==> config.mk <==
export PLATFORM = asap7
export DESIGN_NAME = press_classifier_flat
export DESIGN_NICKNAME = d
export VERILOG_FILES = /design/src/rtl/press_classifier_if.sv /design/src/rtl/press_classifier.sv /design/src/flat_wrapper.sv
export SDC_FILE = /design/constraint.sdc
export NUM_CORES = 1
export LEC_CHECK = 0
export BUFFER_PORTS_ARGS = -buffer_cell BUFx2_ASAP7_75t_R
export CAP_MARGIN = 0
export CORE_MARGIN = 3
export CORE_UTILIZATION = 25
export CORNER = TC
export DETAILED_ROUTE_END_ITERATION = 10
export PLACE_DENSITY = 0.39
export SETUP_SLACK_MARGIN = 15.0
export SLEW_MARGIN = 20
export SYNTH_ARGS = -nofsm -noshare
export SYNTH_HDL_FRONTEND = slang
export SYNTH_SLANG_ARGS = --single-unit
==> constraint.sdc <==
# times in ps, capacitances in fF
create_clock -name clk -period 624 [get_ports clk]
set_clock_uncertainty 10 [all_clocks]
set_input_delay 93.6 -clock clk [delete_from_list [all_inputs] [get_ports clk]]
set_output_delay 93.6 -clock clk [all_outputs]
set_load 1 [all_outputs]
==> src/rtl/press_classifier_if.sv <==
// press_classifier_if: button level in, gesture ticks and busy out.
//   level       debounced button level, 1 = pressed
//   short_tick  single short press committed
//   long_tick   first press held long enough
//   double_tick second press started inside the gap window
//   repeat_tick auto-repeat pulse while a long press is held
//   busy        a gesture is in progress
interface press_classifier_if;
  logic level;
  logic short_tick;
  logic long_tick;
  logic double_tick;
  logic repeat_tick;
  logic busy;
  modport master (output level, input short_tick, long_tick, double_tick, repeat_tick, busy);
  modport slave (input level, output short_tick, long_tick, double_tick, repeat_tick, busy);
endinterface

==> src/rtl/press_classifier.sv <==
// press_classifier: sorts debounced presses into short/long/double gestures with one-cycle ticks.
//   clk    system clock
//   reset  synchronous active-low reset
//   bus    press_classifier_if.slave (level in; ticks and busy out, all registered)
// Optional macro PRESS_CLASSIFIER_HOLD_REPEAT_EN enables repeat_tick while a long press is held;
// without it repeat_tick is tied low and no repeat counting is built.
module press_classifier #(
  parameter int LONG_CYCLES   = 50_000_000,
  parameter int GAP_CYCLES    = 25_000_000,
  parameter int REPEAT_CYCLES = 10_000_000
) (
  input logic clk,
  input logic reset,
  press_classifier_if.slave bus
);
  localparam int MAXP = (LONG_CYCLES > GAP_CYCLES) ?
    ((LONG_CYCLES > REPEAT_CYCLES) ? LONG_CYCLES : REPEAT_CYCLES) :
    ((GAP_CYCLES > REPEAT_CYCLES) ? GAP_CYCLES : REPEAT_CYCLES);
  localparam int W = $clog2(MAXP) + 1;
  localparam logic [W-1:0] L_END = W'(LONG_CYCLES - 1);
  localparam logic [W-1:0] G_END = W'(GAP_CYCLES - 1);
`ifdef PRESS_CLASSIFIER_HOLD_REPEAT_EN
  localparam logic [W-1:0] R_END = W'(REPEAT_CYCLES - 1);
`endif
  typedef enum logic [2:0] {IDLE, PRESS1, WAIT_GAP, PRESS2, LONG_HELD} state_t;
  state_t state, state_n;
  logic [W-1:0] cnt, cnt_n;
  logic short_n, long_n, double_n, repeat_n;
  always_ff @(posedge clk) begin
    if (!reset) begin
      state           <= IDLE;
      cnt             <= '0;
      bus.short_tick  <= 1'b0;
      bus.long_tick   <= 1'b0;
      bus.double_tick <= 1'b0;
      bus.repeat_tick <= 1'b0;
      bus.busy        <= 1'b0;
    end else begin
      state           <= state_n;
      cnt             <= cnt_n;
      bus.short_tick  <= short_n;
      bus.long_tick   <= long_n;
      bus.double_tick <= double_n;
      bus.repeat_tick <= repeat_n;
      bus.busy        <= state_n != IDLE;
    end
  end
  // level=0 wins in PRESS1 and level=1 wins in WAIT_GAP, which settles both boundary samples
  always_comb begin
    state_n = state;
    case (state)
      IDLE:              state_n = bus.level ? PRESS1 : IDLE;
      PRESS1:            state_n = !bus.level ? WAIT_GAP : (cnt == L_END ? LONG_HELD : PRESS1);
      WAIT_GAP:          state_n = bus.level ? PRESS2 : (cnt == G_END ? IDLE : WAIT_GAP);
      PRESS2, LONG_HELD: state_n = bus.level ? state : IDLE;
      default:           state_n = IDLE;
    endcase
  end
  // counters only advance below their terminal value, so cnt can never wrap
  always_comb begin
    short_n  = state == WAIT_GAP && !bus.level && cnt == G_END;
    long_n   = state == PRESS1 && bus.level && cnt == L_END;
    double_n = state == WAIT_GAP && bus.level;
`ifdef PRESS_CLASSIFIER_HOLD_REPEAT_EN
    repeat_n = state == LONG_HELD && bus.level && cnt == R_END;
`else
    repeat_n = 1'b0;
`endif
    cnt_n = '0;
    case (state)
      IDLE:     cnt_n = bus.level ? W'(1) : '0;
      PRESS1:   cnt_n = !bus.level ? W'(1) : (long_n ? '0 : cnt + W'(1));
      WAIT_GAP: cnt_n = (bus.level || short_n) ? '0 : cnt + W'(1);
`ifdef PRESS_CLASSIFIER_HOLD_REPEAT_EN
      LONG_HELD: cnt_n = (bus.level && !repeat_n) ? cnt + W'(1) : '0;
`endif
      default:  cnt_n = '0;
    endcase
  end
endmodule

==> src/flat_wrapper.sv <==
// flat-port wrapper written by rule: the top's interface ports become plain ports
module press_classifier_flat 
#(
  parameter int LONG_CYCLES   = 50_000_000,
  parameter int GAP_CYCLES    = 25_000_000,
  parameter int REPEAT_CYCLES = 10_000_000
)
  (clk, reset, bus_level, bus_short_tick, bus_long_tick, bus_double_tick, bus_repeat_tick, bus_busy);
  press_classifier_if bus_i ();
  input logic clk;
  input logic reset;
  input wire logic [$bits(bus_i.level)-1:0] bus_level;
  output wire logic [$bits(bus_i.short_tick)-1:0] bus_short_tick;
  output wire logic [$bits(bus_i.long_tick)-1:0] bus_long_tick;
  output wire logic [$bits(bus_i.double_tick)-1:0] bus_double_tick;
  output wire logic [$bits(bus_i.repeat_tick)-1:0] bus_repeat_tick;
  output wire logic [$bits(bus_i.busy)-1:0] bus_busy;
  assign bus_i.level = bus_level;
  assign bus_short_tick = bus_i.short_tick;
  assign bus_long_tick = bus_i.long_tick;
  assign bus_double_tick = bus_i.double_tick;
  assign bus_repeat_tick = bus_i.repeat_tick;
  assign bus_busy = bus_i.busy;
  press_classifier #(.LONG_CYCLES(LONG_CYCLES), .GAP_CYCLES(GAP_CYCLES), .REPEAT_CYCLES(REPEAT_CYCLES)) u_core (.clk(clk), .reset(reset), .bus(bus_i));
endmodule
# --- Yosys cells after proc, flatten, opt, wreduce, memory -nomap -nowiden ---
# Cells that the tools add are included.
classes:
  n_addsub: 1
  n_eq_ne: 6
  n_mux: 12
  reduce_logical: 10
op_table:
  columns: ["cell", "count"]
  rows:
  - ["2-to-1 mux 27 bit", 3]
  - ["one-hot mux 27 bit (3 select lines)", 1]
  - ["adder 27 x 1 -> 27 bit, second input constant", 1]
  - ["== test 27 x 25 -> 1 bit, second input constant", 1]
  - ["== test 27 x 26 -> 1 bit, second input constant", 1]
  - ["2-to-1 mux 3 bit", 4]
  - ["one-hot mux 3 bit (4 select lines)", 1]
  - ["== test 3 x 2 -> 1 bit, second input constant", 2]
  - ["logical AND 1 bit", 5]
  - ["== test 3 x 1 -> 1 bit, second input constant", 1]
  - ["== test 3 bit, second input constant", 1]
  - ["zero test 3 bit", 1]
  - ["nonzero test 3 bit", 1]
  - ["2-to-1 mux 1 bit", 2]
  - ["2-to-1 mux 2 bit", 1]
  - ["OR reduction 2 bit", 1]
  - ["zero test 1 bit", 1]
  - ["logical OR 1 bit", 1]
totals:
  reg_bits: 34
  inputBits: 3
  output_inout_bits: 5

# --- Logic depth before layout (Yosys ltp) ---
depth:
  depth_word: 6
  ltp_mapped: 7

# --- Least setup slack after synthesis ---
# Ideal clock, no wire load.
synth_path:
  kind: "flip-flop to flip-flop"
  start: "register u_core.cnt[0]"
  end: "register u_core.cnt[24]"
  t_arrival_ps: 312.7
  required_time_ps: 607.2
  setup_slack_ps: 294.5
  path_stages_with_launch: 8
  path_buffers: 2
  period_less_slack_ps: 329.5
  path_cell_list: "DFFHQNx1 -> OR5x1 -> BUFx6f -> OR4x2 -> OR4x1 -> BUFx6f -> OR2x2 -> OA211x2"
synth_between:
  elab_chain_len: 5
  elab_cells_between_ends: 10
synth_rtl:
  columns: ["element", "line", "text"]
  rows:
  - ["from (decl)", "press_classifier.sv:27", "logic [W-1:0] cnt, cnt_n;"]
  - ["from (signal assigned)", "press_classifier.sv:40", "cnt <= cnt_n;"]
  - ["branches (longest 4 deep; another with adder 27 x 1 -> 27 bit)", null, null]
  - ["one-hot mux 27 bit (3 select lines) *", "press_classifier.sv:70", "case (state)"]
# Every way passes the cells marked *.
# A chain may end at the register's enable or synchronous reset.

# --- Worst setup path in the final report ---
layout_path:
  start: "register u_core.cnt[0]"
  end: "register u_core.cnt[15]"
# The elaborated chain is that of the path after synthesis.

==> metrics.txt <==
Die Span X=15.8 um; unrepaired setup endpoints after global routing=false; distinct cell type count after synthesis=28; Lkg Pwr=22.1 nW; cell type contributing the most total cell area after synthesis=DFFHQNx1; CTS Buf Count=5; initial core utilization=0.260; Final Cell Area=26.0 um2; placed cell areas=25.5 um2; setup_tns=0 ps; Syn Inst Count=175; DR WL/cell=1.79 um; Post-synth top cells=34 x DFFHQNx1, 17 x OA211x2, 17 x OR3x1, 16 x INVx1, 11 x OA21x2; required time of the critical path=652 ps; largest fanout of any net on the critical path=26; vias in the first global route=1511; post-route fraction of the period consumed by the critical path=0.627; level count of the clock H-tree=2; yosys warns=1; sequential element share of the synthesized area=0.415; CP arrival=419 ps; First DRT Iteration DRCs=34; final net count=182; insertion delay of the later-clocked pin in the worst-skew pair=51 ps; M3 WL post-DR=207 um; share of cells above drive strength 1=0.337; GR Overflow Total=0; count of hold buffers inserted by post-cts repair=0; Post-Route Hold Slack=52.5 ps; post-synthesis instance area=23.9 um2; global-route wire length before repair=708 um; Inst Count DP=242; Via-to-Cell Ratio=6.37; Slew headroom=0.452; clock tree from TritonCTS=built; fraction of registers with async set/reset=0; post-CTS sizing=0; Max Cap Violations=0; die outline area=249 um2; Critical Path Source Type=register; DRC violations left=0; via count=1579; actual transition at the worst max-transition pin=175 ps; Power Density=3880 mW/mm2; root buffer cell=BUFx2; slowest stage cell, crit path=AND5x1; # diodes=0; result of the run=finished clean; most frequently used flop master after synthesis=DFFHQNx1; clk buf depth=2; classification of the worst-slack hold path=register to register; maximum number of pins on one net before global-route repair=27; wire length on M2=203 um; most common cell in the netlist=DFFHQNx1; Post-Syn Nets=178; number of failing hold endpoints at the final stage=0; kind of critical path=register to register; DRT antenna net count=0; top cells by area, synth=DFFHQNx1 41%, OA211x2 8.3%, OR3x1 6.2%, XOR2x2 6.0%, OA21x2 4.7%; Area Growth Syn to Fin=8.91%; worst-case vdd ir drop=0.748 mV; register clock-pin slew on the reported worst setup and hold paths=29 ps; Row Count=35; total wire length=444 um; vertical extent of the die=15.8 um; count of boundary I/O pins=8; fin cells=248; number of endpoints failing setup at the final stage=0; final critical delay including setup and external delays=391 ps; kind of end point of the critical path=register; Core Footprint=91.9 um2; detailed-routing iteration count for the pre-antenna-repair pass=2; gr usage total=0.0220; routed length on M4=26 um; final count of pins violating max slew=0; number of I/O port buffers=6; f_max=2.56 GHz; Post-CTS Repair Setup Buffers=0; HPWL after detailed placement=316 um; weighted congestion reported at the end of routability-driven placement=0.511; TritonCTS sink count=34; Avg Synthesized Cell Area=0.137 um2; cell chain of the critical path=OR5x1 -> NOR3x1 -> NAND3x1 -> AND5x1 -> OA222x2; flip-flop and latch count after synthesis=34; delay contributed by the slowest stage of the critical path=112 ps; area share of the largest cell type after synthesis=0.415
[cell usage in the layout, fill, tap and decap left out, types with 4 or more instances in the layout]
| cell type | instances |
|---|---|
| XOR2x2 | 9 |
| OR4x1 | 8 |
| DFFHQNx1 | 34 |
| NAND2x1 | 9 |
| OR3x1 | 17 |
| AND3x1 | 7 |
| OAI21x1 | 7 |
| NOR2x1 | 4 |
| BUFx2 | 11 |
| OA21x2 | 11 |
| OA211x2 | 17 |
| INVx1 | 16 |
[stage by stage]
step / util / setup slack [ps] / power, mW
3_3_place_gp: 0.278 / 239 / 0.0728
6_report: 0.283 / 233 / 0.101
4_1_cts: 0.283 / 233 / 0.103
3_5_place_dp: 0.278 / 235 / 0.0727
5_1_grt: 0.283 / 216 / 0.104
2_1_floorplan: - / 295 / 0.0718
[state kept, by name, summed over array words and instances, names as in the netlist]
name / count
u_core.cnt: 27
u_core.state: 3
u_core.bus.busy: 1
u_core.bus.double_tick: 1
u_core.bus.long_tick: 1
u_core.bus.short_tick: 1
[report_power, final]
group          leakage (nW)  internal, mW  total [mW]  switching (mW)
sequential             7.46        0.0647      0.0654        0.000684
clock                 0.477        0.0111      0.0312          0.0200
combinational          14.2       0.00220     0.00455         0.00233
[path summary, 6_finish.rpt]
| check | from | endpoint | cells after the start | slack (ps) |
|---|---|---|---|---|
| max | u_core.cnt[0] | u_core.cnt[15] | 5 | 233 |
| min | u_core.state[0] | u_core.bus.double_tick | 1 | 53 |
| max reg2reg | u_core.cnt[0] | u_core.cnt[15] | 5 | 233 |
| min reg2reg | u_core.state[0] | u_core.bus.double_tick | 1 | 53 |
[routing by layer]
| metal | GRT usage | part of all wire |
|---|---|---|
| M7 | 0 | 0 |
| M2 | 0.0486 | 0.46 |
| M3 | 0.0431 | 0.47 |
| M4 | 0.00946 | 0.059 |
| M6 | 0 | 0 |
| M5 | 0.00577 | 0.014 |
[cell type report]
cell class	count	area, um2
fill	422	65.8
multi-input combinational	115	12.4
sequential	34	9.91
tap	70	2.04
inverter	16	0.700
clock buffer	6	0.481
timing repair buffer	6	0.437
tie	1	0.0437
[logic make-up after synthesis]
logic type	count (synthesis)	share of synthesized area
AND/OR/NAND/NOR	66	0.270
other	1	0.00183
buffers and inverters	25	0.0641
flip-flops	34	0.415
AO/OA/AOI/OAI	40	0.189
XOR/XNOR	9	0.0604
[worst max-delay path, delay by kind of cell, from the launching register on]
kind,cells,cell delay (ps)
flops,1,75
simple gates,4,224
compound gates,1,64
(Power assumes the default switching activity.)
